**config.mk**
```make
export PLATFORM = asap7
export DESIGN_NAME = mul_seq
export DESIGN_NICKNAME = d
export VERILOG_FILES = /design/src/rtl/mul_pkg.sv /design/src/rtl/mul_seq_dp.sv /design/src/rtl/mul_seq.sv
export SDC_FILE = /design/constraint.sdc
export NUM_CORES = 1
export LEC_CHECK = 0
export ABC_AREA = 1
export ABC_CLOCK_PERIOD_IN_PS = 910
export BUFFER_PORTS_ARGS = -buffer_cell BUFx2_ASAP7_75t_R
export CAP_MARGIN = 25
export CORE_ASPECT_RATIO = 1.25
export CORE_MARGIN = 0.75
export CORE_UTILIZATION = 65
export CORNER = WC
export DETAILED_ROUTE_END_ITERATION = 8
export PLACE_DENSITY = 0.86
export SETUP_SLACK_MARGIN = 15.0
export SLEW_MARGIN = 20
export SYNTH_ARGS = -nofsm -noshare
export SYNTH_HDL_FRONTEND = slang
export SYNTH_SLANG_ARGS = --single-unit
```
**constraint.sdc**
```tcl
# times in ps, capacitances in fF
create_clock -name clk -period 910 [get_ports clk]
set_input_delay 227.5 -clock clk [delete_from_list [all_inputs] [get_ports clk]]
set_output_delay 227.5 -clock clk [all_outputs]
set_load 0.5 [all_outputs]
```
**src/rtl/mul_pkg.sv**
```systemverilog
// Shared definitions for the sequential shift-add multiplier.
// State encoding and the counter-width helper.
package mul_pkg;

  localparam logic [1:0] IDLE = 2'd0;
  localparam logic [1:0] RUN  = 2'd1;
  localparam logic [1:0] DONE = 2'd2;

  // Ceiling log2; returns the bits needed to hold values 0..v-1.
  function automatic int unsigned clog2(input int unsigned v);
    int unsigned r;
    int unsigned p;
    r = 0;
    p = 1;
    while (p < v) begin
      p = p << 1;
      r = r + 1;
    end
    return r;
  endfunction

endpackage

```
**src/rtl/mul_seq_dp.sv**
```systemverilog
// Datapath for mul_seq: operand shift registers and the 2W accumulator-adder.
// Optional build macro MUL_SEQ_SIGNED_EN adds sign-magnitude handling.
module mul_seq_dp
  import mul_pkg::*;
#(
  parameter int unsigned W = 8
) (
  input  logic           clk,
  input  logic           rst_n,
  input  logic           load_i,
  input  logic           step_i,
  input  logic [W-1:0]   x_i,
  input  logic [W-1:0]   y_i,
`ifdef MUL_SEQ_SIGNED_EN
  input  logic           sgn_i,
`endif
  output logic [2*W-1:0] prod_c
);

  localparam int unsigned PW = 2 * W;

  logic [PW-1:0] mcand_q, mcand_d;
  logic [PW-1:0] acc_q, acc_d;
  logic [W-1:0]  mplier_q, mplier_d;
  logic [W-1:0]  xm_c, ym_c;
`ifdef MUL_SEQ_SIGNED_EN
  logic          neg_q, neg_d;
`endif

  // Operand magnitudes presented at capture time
  always_comb begin
`ifdef MUL_SEQ_SIGNED_EN
    xm_c = (sgn_i && x_i[W-1]) ? (W'(0) - x_i) : x_i;
    ym_c = (sgn_i && y_i[W-1]) ? (W'(0) - y_i) : y_i;
`else
    xm_c = x_i;
    ym_c = y_i;
`endif
  end

  // Load clears the accumulator; each step consumes one multiplier bit
  always_comb begin
    mcand_d  = mcand_q;
    mplier_d = mplier_q;
    acc_d    = acc_q;
`ifdef MUL_SEQ_SIGNED_EN
    neg_d    = neg_q;
`endif
    if (load_i) begin
      mcand_d  = {{W{1'b0}}, xm_c};
      mplier_d = ym_c;
      acc_d    = '0;
`ifdef MUL_SEQ_SIGNED_EN
      neg_d    = sgn_i & (x_i[W-1] ^ y_i[W-1]);
`endif
    end else if (step_i) begin
      if (mplier_q[0]) begin
        acc_d = acc_q + mcand_q;
      end
      mcand_d  = mcand_q << 1;
      mplier_d = mplier_q >> 1;
    end
  end

  always_ff @(posedge clk or negedge rst_n) begin
    if (!rst_n) begin
      mcand_q  <= '0;
      mplier_q <= '0;
      acc_q    <= '0;
`ifdef MUL_SEQ_SIGNED_EN
      neg_q    <= 1'b0;
`endif
    end else begin
      mcand_q  <= mcand_d;
      mplier_q <= mplier_d;
      acc_q    <= acc_d;
`ifdef MUL_SEQ_SIGNED_EN
      neg_q    <= neg_d;
`endif
    end
  end

`ifdef MUL_SEQ_SIGNED_EN
  assign prod_c = neg_q ? (PW'(0) - acc_q) : acc_q;
`else
  assign prod_c = acc_q;
`endif

endmodule

```
**src/rtl/mul_seq.sv**
```systemverilog
// Sequential W x W shift-add multiplier: FSM, bit counter and result register.
// Optional build macro MUL_SEQ_SIGNED_EN adds the sgn port (two's-complement mode).
module mul_seq
  import mul_pkg::*;
#(
  parameter int unsigned W = 8
) (
  input  logic           clk,
  input  logic           rst_n,
  input  logic           start,
  input  logic [W-1:0]   x,
  input  logic [W-1:0]   y,
`ifdef MUL_SEQ_SIGNED_EN
  input  logic           sgn,
`endif
  output logic           busy,
  output logic           done,
  output logic [2*W-1:0] z
);

  localparam int unsigned PW = 2 * W;
  localparam int unsigned CW = clog2(W + 1);

  logic [1:0]    state_q, state_d;
  logic [CW-1:0] cnt_q, cnt_d;
  logic          busy_q, busy_d;
  logic          done_q, done_d;
  logic [PW-1:0] z_q, z_d;
  logic          load_c, step_c;
  logic [PW-1:0] prod_c;

  mul_seq_dp #(.W(W)) u_dp (
    .clk    (clk),
    .rst_n  (rst_n),
    .load_i (load_c),
    .step_i (step_c),
    .x_i    (x),
    .y_i    (y),
`ifdef MUL_SEQ_SIGNED_EN
    .sgn_i  (sgn),
`endif
    .prod_c (prod_c)
  );

  // done and z are registered on the DONE->IDLE edge, so done lands W+1 edges after accept
  always_comb begin
    state_d = state_q;
    cnt_d   = cnt_q;
    busy_d  = busy_q;
    done_d  = 1'b0;
    z_d     = z_q;
    load_c  = 1'b0;
    step_c  = 1'b0;
    case (state_q)
      IDLE: begin
        if (start) begin
          load_c  = 1'b1;
          cnt_d   = CW'(W);
          busy_d  = 1'b1;
          state_d = RUN;
        end
      end
      RUN: begin
        step_c = 1'b1;
        cnt_d  = cnt_q - CW'(1);
        if (cnt_q == CW'(1)) begin
          state_d = DONE;
        end
      end
      DONE: begin
        busy_d  = 1'b0;
        done_d  = 1'b1;
        z_d     = prod_c;
        state_d = IDLE;
      end
      default: begin
        busy_d  = 1'b0;
        state_d = IDLE;
      end
    endcase
  end

  always_ff @(posedge clk or negedge rst_n) begin
    if (!rst_n) begin
      state_q <= IDLE;
      cnt_q   <= '0;
      busy_q  <= 1'b0;
      done_q  <= 1'b0;
      z_q     <= '0;
    end else begin
      state_q <= state_d;
      cnt_q   <= cnt_d;
      busy_q  <= busy_d;
      done_q  <= done_d;
      z_q     <= z_d;
    end
  end

  assign busy = busy_q;
  assign done = done_q;
  assign z    = z_q;

endmodule
```
# Word-level counts from Yosys, hierarchy flattened
# Index checks and enable logic that the tools add are counted.
# W data, S select, Z words.
# classes
addsub	2
eq_ne	5
mux	18
bitwise_logic	1
reduce_logical	8
# op_table
operator	count
$mux W16	5
$add A16 B16 Y16	1
$mux W8	2
$pmux W4 S2	1
$reduce_and A2 Y1	4
$reduce_bool A2 Y1	3
$mux W1	5
$eq A4 B1 Y1 const B	1
$mux W2	2
$mux W4	1
$ne A2 B2 Y1 const B	2
$pmux W2 S2	1
$sub A4 B1 Y4 const B	1
$eq A2 B1 Y1 const B	1
$eq A2 B2 Y1 const B	1
$logic_not A2 Y1	1
$pmux W1 S2	1
$not A1 Y1	1
# word_totals
reg_bits	64
inputBits	19
out_inout_bits	18
elab_cells	42

# Logic depth before layout (Yosys ltp)
# Gate-level depths: netlist of the first run.
# logic_depth
word_depth	4
ltp_mapped	10
mapped_depth_nobuf	10

# Cells and area by module
# Synthesis of the first run repeated with hierarchy kept, for this count alone.
# hier_totals
cells_unflattened	440
area_unflattened_um2	59.472
# modules_own_cells
module	instances	cells_per_inst	area_per_inst_um2	seq_area_each_um2
mul_seq_dp	1	335	43.390	15.163
mul_seq	1	105	16.082	9.098

# Worst setup path after synthesis of the first run
# No wires, ideal clock.
# synth_timing
kind	input to register
from	input port start
to	register u_dp.mcand_q[12]
setup_time_ps	11.2
arrival_time_ps	434.0
required_ps	898.8
setup_slack_ps	464.9
stages	5
path_buffers	2
path_cell_list	AND3x1 > NOR2x1 > BUFx3 > AO32x1 > BUFx2
# synth_via
elab_chain_len	3
word_cells_on_any_way	4
cone_classes	mux: 3; reduce/logical: 1
# synth_rtl
item	line	rtl
start: declaration	mul_seq.sv:10	input logic start,
$mux W1 (*)	mul_seq.sv:56	if (start) begin
$mux W1 (*)	mul_seq.sv:54	case (state_q)
$mux W16 / $reduce_bool A2 Y1 (equally long branches)	-	
end signal: assignment	mul_seq_dp.sv:74	mcand_q <= mcand_d;
end: declaration	mul_seq_dp.sv:22	logic [PW-1:0] mcand_q, mcand_d;
# Every way passes the cells marked *; elsewhere a longest branch is shown, timed or not.
# A chain may end at the register's enable or synchronous reset.

# Worst setup path after layout of the first run
# layout_timing
from	register state_q[1]
to	register u_dp.mcand_q[11]
# layout_via
elab_chain_len	3
word_cells_on_any_way	6
cone_classes	eq/ne: 1; mux: 3; reduce/logical: 2
# layout_rtl
item	line	rtl
start: declaration	mul_seq.sv:24	logic [1:0] state_q, state_d;
start signal: assignment	mul_seq.sv:91	state_q <= state_d;
$eq A2 B1 Y1 / $logic_not A2 Y1 (equally long branches)	mul_seq.sv:54	
$mux W1	mul_seq.sv:54	
$reduce_bool A2 Y1 (no source line) / $mux W16 (equally long branches)	-	
# Parallel ways exist; a longest one is shown, timed or not.

==> results of run 1 <==
[area by class of cell]
cell class / count / area, sq um
clock buffers: 13 / 1.34
clock inverters: 3 / 0.248
fillers: 458 / 21.0
inverters: 82 / 3.66
multi-input cells: 246 / 27.9
flip-flops and latches: 64 / 24.3
well taps: 76 / 2.22
tie cells: 64 / 2.80
repair buffers: 41 / 3.00
[layer usage]
metal  GRT usage, %  share of wire (%)  vias up
M5             3.84                3.2        0
M3             23.2                 54      251
M6                0                  0        0
M4             2.56                8.5       36
M7                0                  0        -
M2             22.9                 35     2064
M1                -                  -     1453
[worst min-delay path, delay by kind of cell (launching register included)]
family | cells | cell delay, ps
simple gates | 2 | 39
flops | 1 | 91
[worst max path at each step]
stage / end / startpoint
floorplan: u_dp.mcand_q[12]$_DFFE_PN0P_ / start
global placement: u_dp.mcand_q[13]$_DFFE_PN0P_ / start
detailed placement: u_dp.mcand_q[11]$_DFFE_PN0P_ / state_q[1]$_DFFE_PN0P_
global route: u_dp.mcand_q[12]$_DFFE_PN0P_ / state_q[1]$_DFFE_PN0P_
finish: u_dp.mcand_q[11]$_DFFE_PN0P_ / state_q[1]$_DFFE_PN0P_
CTS: u_dp.mcand_q[11]$_DFFE_PN0P_ / state_q[1]$_DFFE_PN0P_
[synthesized netlist by cell type]
| master | count | area [sq um] |
|---|---|---|
| AND2x2 | 13 | 1.14 |
| AND2x4 | 1 | 0.146 |
| AND3x1 | 17 | 1.49 |
| AND4x1 | 2 | 0.204 |
| AO21x1 | 18 | 1.57 |
| AO221x1 | 14 | 2.04 |
| AO22x1 | 4 | 0.525 |
| AO22x2 | 1 | 0.146 |
| AO32x1 | 11 | 1.28 |
| AOI21x1 | 17 | 1.98 |
| AOI221x1 | 1 | 0.204 |
| AOI22x1 | 1 | 0.146 |
| BUFx2 | 22 | 1.60 |
| BUFx3 | 4 | 0.350 |
| DFFASRHQNx1 | 64 | 24.3 |
| FAx1 | 1 | 0.204 |
| INVx1 | 79 | 3.46 |
| INVx2 | 2 | 0.117 |
| INVx4 | 1 | 0.0875 |
| MAJx2 | 2 | 0.262 |
| NAND2x1 | 19 | 1.66 |
| NAND2x2 | 5 | 0.729 |
| NAND3x1 | 1 | 0.160 |
| NAND3x2 | 1 | 0.292 |
| NOR2x1 | 35 | 3.06 |
| NOR2x2 | 9 | 1.31 |
| NOR3x1 | 1 | 0.160 |
| OA21x2 | 8 | 0.816 |
| OAI21x1 | 26 | 3.03 |
| OAI22x1 | 2 | 0.292 |
| OR2x2 | 2 | 0.175 |
| OR2x6 | 1 | 0.175 |
| OR3x1 | 10 | 0.875 |
| TIEHIx1 | 1 | 0.0437 |
| XNOR2x1 | 7 | 1.22 |
| XNOR2x2 | 6 | 0.962 |
| XOR2x2 | 10 | 1.60 |
[power groups by stage]
stage	clock, mW	combinational, mW	sequential, mW
2_1_floorplan	0	0.185	0.120
3_3_place_gp	0	0.196	0.124
3_5_place_dp	0	0.200	0.125
4_1_cts	0.0442	0.200	0.123
5_1_grt	0.0465	0.210	0.126
6_report	0.0439	0.201	0.123
[sequential cells by signal (all words and copies together) (netlist names)]
signal         count
u_dp.mcand_q      16
u_dp.prod_c       16
z                 16
u_dp.mplier_q      8
cnt_q              4
state_q            2
busy               1
done               1
[layout by cell type (no fill, tap or decap), drive strengths merged]
| cell | instances |
|---|---|
| OR3 | 10 |
| BUF | 54 |
| AO21 | 18 |
| NOR2 | 44 |
| DFFASRHQN | 64 |
| AO32 | 11 |
| FA | 1 |
| AO221 | 14 |
| AOI221 | 1 |
| XOR2 | 10 |
| XNOR2 | 13 |
| OR2 | 3 |
| AOI22 | 1 |
| AND3 | 17 |
| AND4 | 2 |
| MAJ | 2 |
| AOI21 | 17 |
| OAI21 | 26 |
| NAND3 | 2 |
| AND2 | 14 |
| OA21 | 8 |
| OAI22 | 2 |
| NAND2 | 24 |
| NOR3 | 1 |
| TIEHI | 64 |
| AO22 | 5 |
| INV | 85 |
[logic make-up after synthesis]
family / after synthesis
other cells: 1
simple gates: 117
compound gates: 103
buf+inv: 108
xor+xnor: 23
flops: 64
fa+ha+maj: 3
[metrics by stage]
stage | hold slack [ps] | utilization, % | setup slack [ps]
final | 98.5 | 75.7 | 272
after global routing | 103 | 75.7 | 252
after CTS | 97.1 | 75.7 | 285
after detailed placement | 97.7 | 73.8 | 289
after global placement | 96.8 | 73.8 | 304
after floorplan | 94.0 | - | 465
==> metrics.cfg, run 1 <==
[outcome]
status=finished, final reports clean

[detailed_routing]
ant_nets=0
wl_m4_um=83
drt-m2-wl_um=336
vias=3804
dr.pass1.iters=4
vias_per_cell=6.46
drc=0
dr_wl_m3_um=520
wire_per_inst_um=1.65
drtIter0Drc=86
routed_wl_um=971

[worst_setup_path]
r2r_slack_ps=272
path_class=reg2reg
cp_max_fo=25
critPathTopFamily=simple AND/OR/NAND/NOR gates
slowest_stage=DFFASRHQNx1
cp-start-kind=register
reg2reg_to=u_dp.mcand_q[11]$_DFFE_PN0P_
slowest_delay_ps=169
critPathCaptureType=register
r2r_cells=4
cp_num_cells=4
cp.arrival_ps=728
critPathRequiredTime_ps=1000
cp.buffers_inverters=1
crit_chain=BUFx2, AND3x1, NOR2x1, AO32x1
reg2reg_from=state_q[1]$_DFFE_PN0P_

[power]
ir_drop_uv=1670
switchingPower_mw=0.159
power.share.clock_pct=11.9
switching_share_pct=43.1
leakagePower_nw=595
seq_power_share_pct=33.5
p_comb_share_pct=54.6
pwr_density_cell_mw_per_mm2=5630
finalPower_mw=0.368
intPower_mw=0.209

[synth]
synth_xor_area_share_pct=6.56
synth_fa_ha_area_share_pct=0.807
syn_area_sq_um=57.8
synth_compound_area_share_pct=20.8
ys_seq_area_share_pct=42.0
yosysWarnings=1
synth_comb_area_leader=compound AO/OA/AOI/OAI gates
yosysUniqueCellTypes=37
synthSimpleGateAreaFrac_pct=20.0
synth-seq-cells=64
avgSynthCellArea_sq_um=0.138
synth_cells=419

[placement]
io_buffers=36
hpwl_um=756
dp_cells=573
gp_congestion=0.592
placed_cell_area_sq_um=63.8

[timing]
slew-limit-headroom_pct=24.8
tightest_slew_ps=241
clock.fmax_mhz=1570
post-route-period-util_pct=70.1
report.final.slew_viol_count=0
rsz0062_at_grt=false
tns_ps=0
clock_skew_ps=10.9
period_minus_slack_ps=638
hold_viol=0
setup_viol=0

[min_path]
whs_endpoint=cnt_q[2]$_DFFE_PN0P_
hold_class=reg2reg
min_from=cnt_q[2]$_DFFE_PN0P_
worstHoldPathCells=2

[final_layout]
syn_to_final_growth_pct=13.2
postLayoutCellArea_sq_um=65.4
drive_above_1_share_pct=23.2
layout.cells.non_filler=589
diodes=0
fin_nets=528

[floorplan]
pin_count=37
die_h_um=12.0
die_x_um=9.93
die_area_sq_um=120
placementRows=38
core_sq_um=86.4
start_util_pct=66.9

[clock_tree]
cts_resized=0
clk_pin_slew_ps=50
cts_setup_buffers=0
h-tree-depth=3
clock_path_buffers=2
cts_tree=done
cts_inserted_buffers=9
hold_buffers=0
clkSinkCount=64
root_buffer=BUFx2
clk_latency_ps=97

[flow_run]
maxCapViolCount=0

[global_routing]
grt_pass1_wl_um=1650
grt_overflow_total=0
grt_pass1_vias=3671
grt_start_max_net_pins=36
grt_usage_pct=10.7

(Power assumes the default switching activity.)
==> inputs of run 2 (changes only) <==
--- a/config.mk
+++ b/config.mk
@@ -5,16 +5,16 @@
 export SDC_FILE = /design/constraint.sdc
 export NUM_CORES = 1
 export LEC_CHECK = 0
-export ABC_AREA = 1
-export ABC_CLOCK_PERIOD_IN_PS = 910
+export ABC_AREA = 0
+export ABC_CLOCK_PERIOD_IN_PS = 610
 export BUFFER_PORTS_ARGS = -buffer_cell BUFx2_ASAP7_75t_R
 export CAP_MARGIN = 25
 export CORE_ASPECT_RATIO = 1.25
 export CORE_MARGIN = 0.75
-export CORE_UTILIZATION = 65
+export CORE_UTILIZATION = 60
 export CORNER = WC
 export DETAILED_ROUTE_END_ITERATION = 8
-export PLACE_DENSITY = 0.86
+export PLACE_DENSITY = 0.81
 export SETUP_SLACK_MARGIN = 15.0
 export SLEW_MARGIN = 20
 export SYNTH_ARGS = -nofsm -noshare
==> constraint.sdc (replaced) <==
# times in ps, capacitances in fF
create_clock -name clk -period 610 [get_ports clk]
set_input_delay 152.5 -clock clk [delete_from_list [all_inputs] [get_ports clk]]
set_output_delay 152.5 -clock clk [all_outputs]
set_load 0.5 [all_outputs]
==> run 2 against run 1 <==
Critical path depth up 5. Die area up 7.8%. Via count up 4.3%. Clock power up 83%. Final cell count unchanged. Clock-buffer cell count up 1. Power up 73%. Hold slack worse by 15 ps. Fmax up 17%. Sequential cell count unchanged. Synthesized area up 0.66%. Critical endpoint is now u_dp.prod_c[14]$_DFFE_PN0P_. Largest cell class unchanged.
==> metrics.cfg, run 2 <==
[outcome]
status=finished, final reports clean

[clock_tree]
clock_path_buffers=2  ; unchanged
h-tree-depth=3  ; unchanged
root_buffer=BUFx4
cts_resized=0  ; unchanged
cts_tree=done
clk_latency_ps=90  ; -7 ps
clk_pin_slew_ps=33  ; -17 ps
hold_buffers=0  ; unchanged
clkSinkCount=64  ; unchanged
cts_setup_buffers=0  ; unchanged
cts_inserted_buffers=9  ; unchanged

[synth]
ys_seq_area_share_pct=41.7  ; -0.27 points
yosysWarnings=1  ; unchanged
synth_cells=418  ; -0.24%
synthArstFlopShare_pct=100  ; unchanged
syn_area_sq_um=58.2  ; +0.66%
synth_common_cells=64 x DFFASRHQNx1, 57 x INVx1, 33 x OA21x2
synth_top_cell_by_area=DFFASRHQNx1
synthTopCellsByArea=DFFASRHQNx1 42%, OA21x2 5.8%, AO21x1 4.8%, INVx1 4.3%, AND3x1 4.2%
yosysUniqueCellTypes=35  ; -5.4%
avgSynthCellArea_sq_um=0.139  ; +0.90%
ys.flop_type=DFFASRHQNx1
synth_top_area_share_pct=41.7  ; -0.27 points
synth-seq-cells=64  ; unchanged
synth_most_common_cell=DFFASRHQNx1

[flow_run]
maxCapViolCount=0  ; unchanged

[detailed_routing]
drtIter0Drc=110  ; +28%
vias_per_cell=6.74  ; +4.3%
dr.pass1.iters=4  ; unchanged
wire_per_inst_um=1.70  ; +3.2%
drc=0  ; unchanged
vias=3967  ; +4.3%
ant_nets=0  ; unchanged
routed_wl_um=1000  ; +3.2%

[global_routing]
grt_overflow_total=0  ; unchanged
grt_pass1_wl_um=1700  ; +2.7%
grt_start_max_net_pins=44  ; +22%
grt_pass1_vias=3764  ; +2.5%
grt_usage_pct=10.1  ; -0.60 points

[final_layout]
fillers=524  ; +14%
syn_to_final_growth_pct=13.6
layout.cells.non_filler=589  ; unchanged
fin_nets=524  ; -0.76%
layout_common_cells=64 x DFFASRHQNx1, 64 x TIEHIx1, 57 x INVx1, 43 x BUFx2, 33 x OA21x2
post-route-util_pct=70.0  ; -5.7 points
diodes=0  ; unchanged
drive_above_1_share_pct=31.6  ; +8.4 points

[power]
leakagePower_nw=609  ; +2.4%
switching_share_pct=38.9  ; -4.2 points
power.share.clock_pct=12.6  ; +0.7 points
switchingPower_mw=0.248  ; +56%
p_comb_share_pct=54.2  ; -0.4 points
intPower_mw=0.389  ; +86%
ir_drop_uv=3300  ; +98%
pwr_density_cell_mw_per_mm2=9640  ; +71%
seq_power_share_pct=33.2  ; -0.3 points

[timing]
period_minus_slack_ps=544  ; -94.1 ps
report.final.slew_viol_count=0  ; unchanged
clock_skew_ps=5.77  ; -5.15 ps
setup_viol=0  ; unchanged
rsz0062_at_grt=false
tightest_slew_ps=230  ; -10.9 ps
tns_ps=0  ; unchanged
slew-limit-headroom_pct=28.2  ; +3.4 points
clock.fmax_mhz=1840  ; +17%
hold_viol=0  ; unchanged
post-route-period-util_pct=89.1  ; +19 points
whs_ps=83.8  ; -14.7 ps

[min_path]
worstHoldPathCells=1  ; -1
whs_endpoint=u_dp.mplier_q[3]$_DFFE_PN0P_
hold_class=reg2reg
min_from=u_dp.mplier_q[3]$_DFFE_PN0P_

[worst_setup_path]
critPathCaptureType=register
cp.buffers_inverters=0  ; -1
slowest_delay_ps=123  ; -45 ps
cp-start-kind=register
path_class=reg2reg
crit_chain=NOR2x1, FAx1, MAJx2, MAJx2, OA21x2, AO21x1, OA21x2, XOR2x2, AO22x1
reg2reg_from=u_dp.mcand_q[0]$_DFFE_PN0P_
reg2reg_to=u_dp.prod_c[14]$_DFFE_PN0P_
r2r_cells=9  ; +5
critPathTopFamily=compound AO/OA/AOI/OAI gates
critPathRequiredTime_ps=672  ; -328 ps
r2r_slack_ps=66  ; -206 ps
slowest_stage=DFFASRHQNx1
cp.arrival_ps=606  ; -122 ps
cp_max_fo=5  ; -80%

[floorplan]
core_sq_um=94.5  ; +9.3%
die_h_um=12.5  ; +3.9%
die_area_sq_um=129  ; +7.8%
start_util_pct=61.6  ; -5.3 points
placementRows=40  ; +5.3%
die_x_um=10.3  ; +3.8%
pin_count=37  ; unchanged

[placement]
hpwl_um=758  ; +0.24%
gp_congestion=0.574  ; -3.0%
io_buffers=36  ; unchanged
dp_cells=573  ; unchanged

-- run 2: worst max path at each step --
stage	cells past startpoint	end	from	slack, ps
6_report	9	u_dp.prod_c[14]$_DFFE_PN0P_	u_dp.mcand_q[0]$_DFFE_PN0P_	66
5_1_grt	9	u_dp.prod_c[14]$_DFFE_PN0P_	u_dp.mcand_q[0]$_DFFE_PN0P_	51
4_1_cts	9	u_dp.prod_c[14]$_DFFE_PN0P_	u_dp.mcand_q[0]$_DFFE_PN0P_	66
3_5_place_dp	9	u_dp.prod_c[14]$_DFFE_PN0P_	u_dp.mcand_q[0]$_DFFE_PN0P_	70
3_3_place_gp	9	u_dp.prod_c[14]$_DFFE_PN0P_	u_dp.mcand_q[0]$_DFFE_PN0P_	77
2_1_floorplan	9	u_dp.prod_c[14]$_DFFE_PN0P_	u_dp.mcand_q[0]$_DFFE_PN0P_	90
-- run 2: layout make-up --
cell class | instances | area (sq um) | share of cell area, %
multi-input combinational | 264 | 29.0 | 43.8
sequential | 64 | 24.3 | 36.7
timing repair buffer | 44 | 3.27 | 4.94
tie | 64 | 2.80 | 4.23
inverter | 57 | 2.49 | 3.77
tap | 80 | 2.33 | 3.53
clock buffer | 14 | 1.81 | 2.73
clock inverter | 2 | 0.190 | 0.287
-- run 2: routing by layer --
layer	routed length (um)	GRT usage, %	vias to the layer above	share of wire [%]
M1	-	-	1513	-
M2	356	21.0	2224	36
M4	74	2.71	25	7.4
M7	0	0	-	0
M5	20	2.89	0	2.0
M3	551	22.8	205	55
M6	0	0	0	0
-- run 2: logic make-up (layout without fill, tap and decap cells) --
| logic type | count (synthesis) | in the layout | synth area share [%] |
|---|---|---|---|
| buffers and inverters | 89 | 117 | 8.45 |
| AO/OA/AOI/OAI | 120 | 120 | 23.4 |
| XOR/XNOR | 24 | 24 | 6.64 |
| other | 1 | 64 | 0.0752 |
| flip-flops | 64 | 64 | 41.7 |
| adder cells (fa/ha/maj) | 13 | 13 | 3.06 |
| AND/OR/NAND/NOR | 107 | 107 | 16.6 |
-- run 2: metrics by stage --
stage                     area (sq um)  setup slack (ps)  power [mW]
after detailed placement          64.1              69.7       0.558
after global routing              66.1              51.2       0.663
after floorplan                   60.9              89.6       0.520
final                             66.1              66.3       0.637
after CTS                         66.1              66.1       0.638
after global placement            64.1              77.0       0.552
-- run 2: power by group through the flow --
stage,clock [mW],sequential [mW],combinational (mW)
after floorplan,0,0.185,0.335
after global placement,0,0.212,0.339
after detailed placement,0,0.214,0.344
after CTS,0.0811,0.212,0.345
after global routing,0.0846,0.216,0.363
final,0.0803,0.212,0.346
==> inputs of run 3 (changes only) <==
--- a/config.mk
+++ b/config.mk
@@ -6,15 +6,15 @@
 export NUM_CORES = 1
 export LEC_CHECK = 0
 export ABC_AREA = 0
-export ABC_CLOCK_PERIOD_IN_PS = 610
+export ABC_CLOCK_PERIOD_IN_PS = 470
 export BUFFER_PORTS_ARGS = -buffer_cell BUFx2_ASAP7_75t_R
 export CAP_MARGIN = 25
 export CORE_ASPECT_RATIO = 1.25
 export CORE_MARGIN = 0.75
-export CORE_UTILIZATION = 60
+export CORE_UTILIZATION = 55
 export CORNER = WC
 export DETAILED_ROUTE_END_ITERATION = 8
-export PLACE_DENSITY = 0.81
+export PLACE_DENSITY = 0.88
 export SETUP_SLACK_MARGIN = 15.0
 export SLEW_MARGIN = 20
 export SYNTH_ARGS = -nofsm -noshare
==> constraint.sdc (replaced) <==
# times in ps, capacitances in fF
create_clock -name clk -period 470 [get_ports clk]
set_input_delay 117.5 -clock clk [delete_from_list [all_inputs] [get_ports clk]]
set_output_delay 117.5 -clock clk [all_outputs]
set_load 0.5 [all_outputs]
==> run 3 against run 2 <==
The flow now finishes with violations (negative setup slack). Final cell count up 8.5%. First-iteration DRC count down 46%. Setup slack worse by 100 ps. Largest power group unchanged. Highest routed layer unchanged.
==> metrics.cfg, run 3 (synthesis gave the netlist of run 2 again) <==
[outcome]
status=finished, violations left
violations=negative setup slack

[power]
leakagePower_nw=675  ; +11%
pwr_density_cell_mw_per_mm2=12600  ; +30%
ir_drop_uv=3960  ; +20%
switchingPower_mw=0.334  ; +35%
seq_power_share_pct=28.8  ; -4.4 points
switching_share_pct=38.0  ; -0.90 points
p_comb_share_pct=58.8  ; +4.6 points
power.share.clock_pct=12.4  ; -0.2 points
finalPower_mw=0.879  ; +38%
intPower_mw=0.544  ; +40%

[detailed_routing]
drtIter0Drc=59  ; -46%
highest_layer=M5
routed_wl_um=1090  ; +8.6%
dr_wl_m3_um=582  ; +5.6%
wire_per_inst_um=1.70  ; about the same
ant_nets=0  ; unchanged
vias=4241  ; +6.9%
vias_per_cell=6.64  ; -1.5%
dr.pass1.iters=4  ; unchanged
drc=0  ; unchanged
wl_m4_um=103  ; +39%
drt-m2-wl_um=369  ; +3.7%

[worst_setup_path]
crit_chain=BUFx3, OA211x2, OR5x1, AO21x1, AO21x1, AO21x1, OA211x2, OR3x1
reg2reg_from=u_dp.prod_c[1]$_DFFE_PN0P_
cp_max_fo=4  ; -1
path_common_cell=AO21x1
path_class=reg2reg
reg2reg_to=u_dp.prod_c[15]$_DFFE_PN0P_
cp-start-kind=register
critPathRequiredTime_ps=552  ; -120 ps
cp.arrival_ps=590  ; -17 ps
r2r_slack_ps=-38  ; -104 ps
critPathCaptureType=register
slowest_stage=DFFASRHQNx1
slowest_delay_ps=106  ; -18 ps
r2r_cells=8  ; -1

[timing]
hold_viol=0  ; unchanged
whs_ps=45.4  ; -38.4 ps
finalWorstSetupSlack_ps=-37.5  ; -104 ps
rsz0062_at_grt=true
clock.fmax_mhz=1970  ; +7.1%
clock_skew_ps=5.94  ; +0.174 ps
tightest_slew_ps=152  ; -78.1 ps
slew-limit-headroom_pct=52.6  ; +24 points
setup_viol=10  ; +10
period_minus_slack_ps=508  ; -36.2 ps
post-route-period-util_pct=108  ; +19 points
report.final.slew_viol_count=0  ; unchanged

[global_routing]
grt_start_max_net_pins=34  ; -23%
grt_pass1_vias=4088  ; +8.6%
grt_usage_pct=10.3  ; +0.11 points
grt_overflow_total=0  ; unchanged
grt_pass1_wl_um=1820  ; +7.0%

[placement]
io_buffers=36  ; unchanged
gp_congestion=0.601  ; +4.6%
hpwl_um=830  ; +9.5%

[clock_tree]
h-tree-depth=3  ; unchanged
cts_tree=done
clk_latency_ps=90  ; about the same
clkSinkCount=64  ; unchanged
root_buffer=BUFx4
clk_pin_slew_ps=32  ; about the same
cts_inserted_buffers=9  ; unchanged
clock_path_buffers=2  ; unchanged

[floorplan]
core_sq_um=104  ; +10%
die_area_sq_um=139  ; +7.9%
start_util_pct=55.9  ; -5.7 points
pin_count=37  ; unchanged
die_h_um=13.0  ; +3.9%
placementRows=42  ; +5.0%
die_x_um=10.7  ; +3.8%

[min_path]
hold_class=in2async

[final_layout]
layout_commonest_cell=BUFx2
drive_above_1_share_pct=38.0  ; +6.4 points
diodes=0  ; unchanged
fillers=511  ; -2.5%
syn_to_final_growth_pct=20.3
fin_nets=570  ; +8.8%
layout_common_cells=80 x BUFx2, 64 x DFFASRHQNx1, 64 x TIEHIx1, 55 x INVx1, 33 x OA21x2

[flow_run]
maxCapViolCount=0  ; unchanged

-- run 3: cell count changes in the layout (fill, tap and decap cells not counted), sizes merged --
cell  change
INV       -2
BUF      +48
-- run 3: metrics by stage --
stage / instance area (sq um) / setup TNS (ps) / std cells / setup slack, ps / util, %
2_1_floorplan: 60.9 / -166 / 481 / -49.4 / -
5_1_grt: 70.0 / -328 / 639 / -47.6 / 67.2
6_report: 70.0 / -223 / 639 / -37.5 / 67.2
4_1_cts: 69.9 / -210 / 638 / -34.1 / 67.2
3_5_place_dp: 67.4 / -236 / 618 / -36.8 / 64.7
3_3_place_gp: 67.4 / -136 / 618 / -26.7 / 64.7
-- run 3: metal layers --
| metal | up-vias | global-route usage (%) |
|---|---|---|
| M7 | - | 0 |
| M6 | 0 | 0 |
| M5 | 0 | 3.83 |
| M4 | 31 | 2.11 |
| M3 | 270 | 22.1 |
| M2 | 2335 | 21.9 |
| M1 | 1605 | - |
-- run 3: final cells by class --
cell class | instances | area, sq um | share of cell area (%)
Tie cell | 64 | 2.80 | 4.00
Tap cell | 84 | 2.45 | 3.50
Multi-Input combinational cell | 264 | 29.0 | 41.4
Sequential cell | 64 | 24.3 | 34.7
Inverter | 57 | 2.52 | 3.60
Clock buffer | 16 | 2.13 | 3.04
Timing Repair Buffer | 90 | 6.84 | 9.77
-- run 3: power by group through the flow --
stage / clock network [mW] / logic (mW) / registers (mW)
after floorplan: 0 / 0.435 / 0.240
after global placement: 0 / 0.497 / 0.253
after detailed placement: 0 / 0.506 / 0.255
after CTS: 0.109 / 0.514 / 0.253
after global routing: 0.113 / 0.540 / 0.257
final: 0.109 / 0.517 / 0.253
-- run 3: worst max-delay path: cells and delay by family (launching register included) --
family                 cells  cell delay [ps]
AO/OA/AOI/OAI              5              240
AND/OR/NAND/NOR            2              113
flip-flops                 1              106
buffers and inverters      1               41
-- run 3: how the worst max path moves through the flow --
stage | endpoint | slack, ps | startpoint | depth (start not counted)
6_report | u_dp.prod_c[15]$_DFFE_PN0P_ | -38 | u_dp.prod_c[1]$_DFFE_PN0P_ | 8
5_1_grt | u_dp.prod_c[15]$_DFFE_PN0P_ | -48 | u_dp.prod_c[1]$_DFFE_PN0P_ | 8
4_1_cts | u_dp.prod_c[15]$_DFFE_PN0P_ | -34 | u_dp.prod_c[1]$_DFFE_PN0P_ | 8
3_5_place_dp | u_dp.prod_c[15]$_DFFE_PN0P_ | -37 | u_dp.prod_c[1]$_DFFE_PN0P_ | 8
3_3_place_gp | u_dp.prod_c[14]$_DFFE_PN0P_ | -27 | u_dp.mcand_q[1]$_DFFE_PN0P_ | 9
2_1_floorplan | u_dp.prod_c[14]$_DFFE_PN0P_ | -49 | u_dp.mcand_q[0]$_DFFE_PN0P_ | 9
-- run 3: timing repair --
item                       4_1_cts  5_1_grt
setup endpoints to repair       10       10
hold buffers                     0        0
pin swaps                       13        6
resized for setup                7        0
setup buffers                    4        1
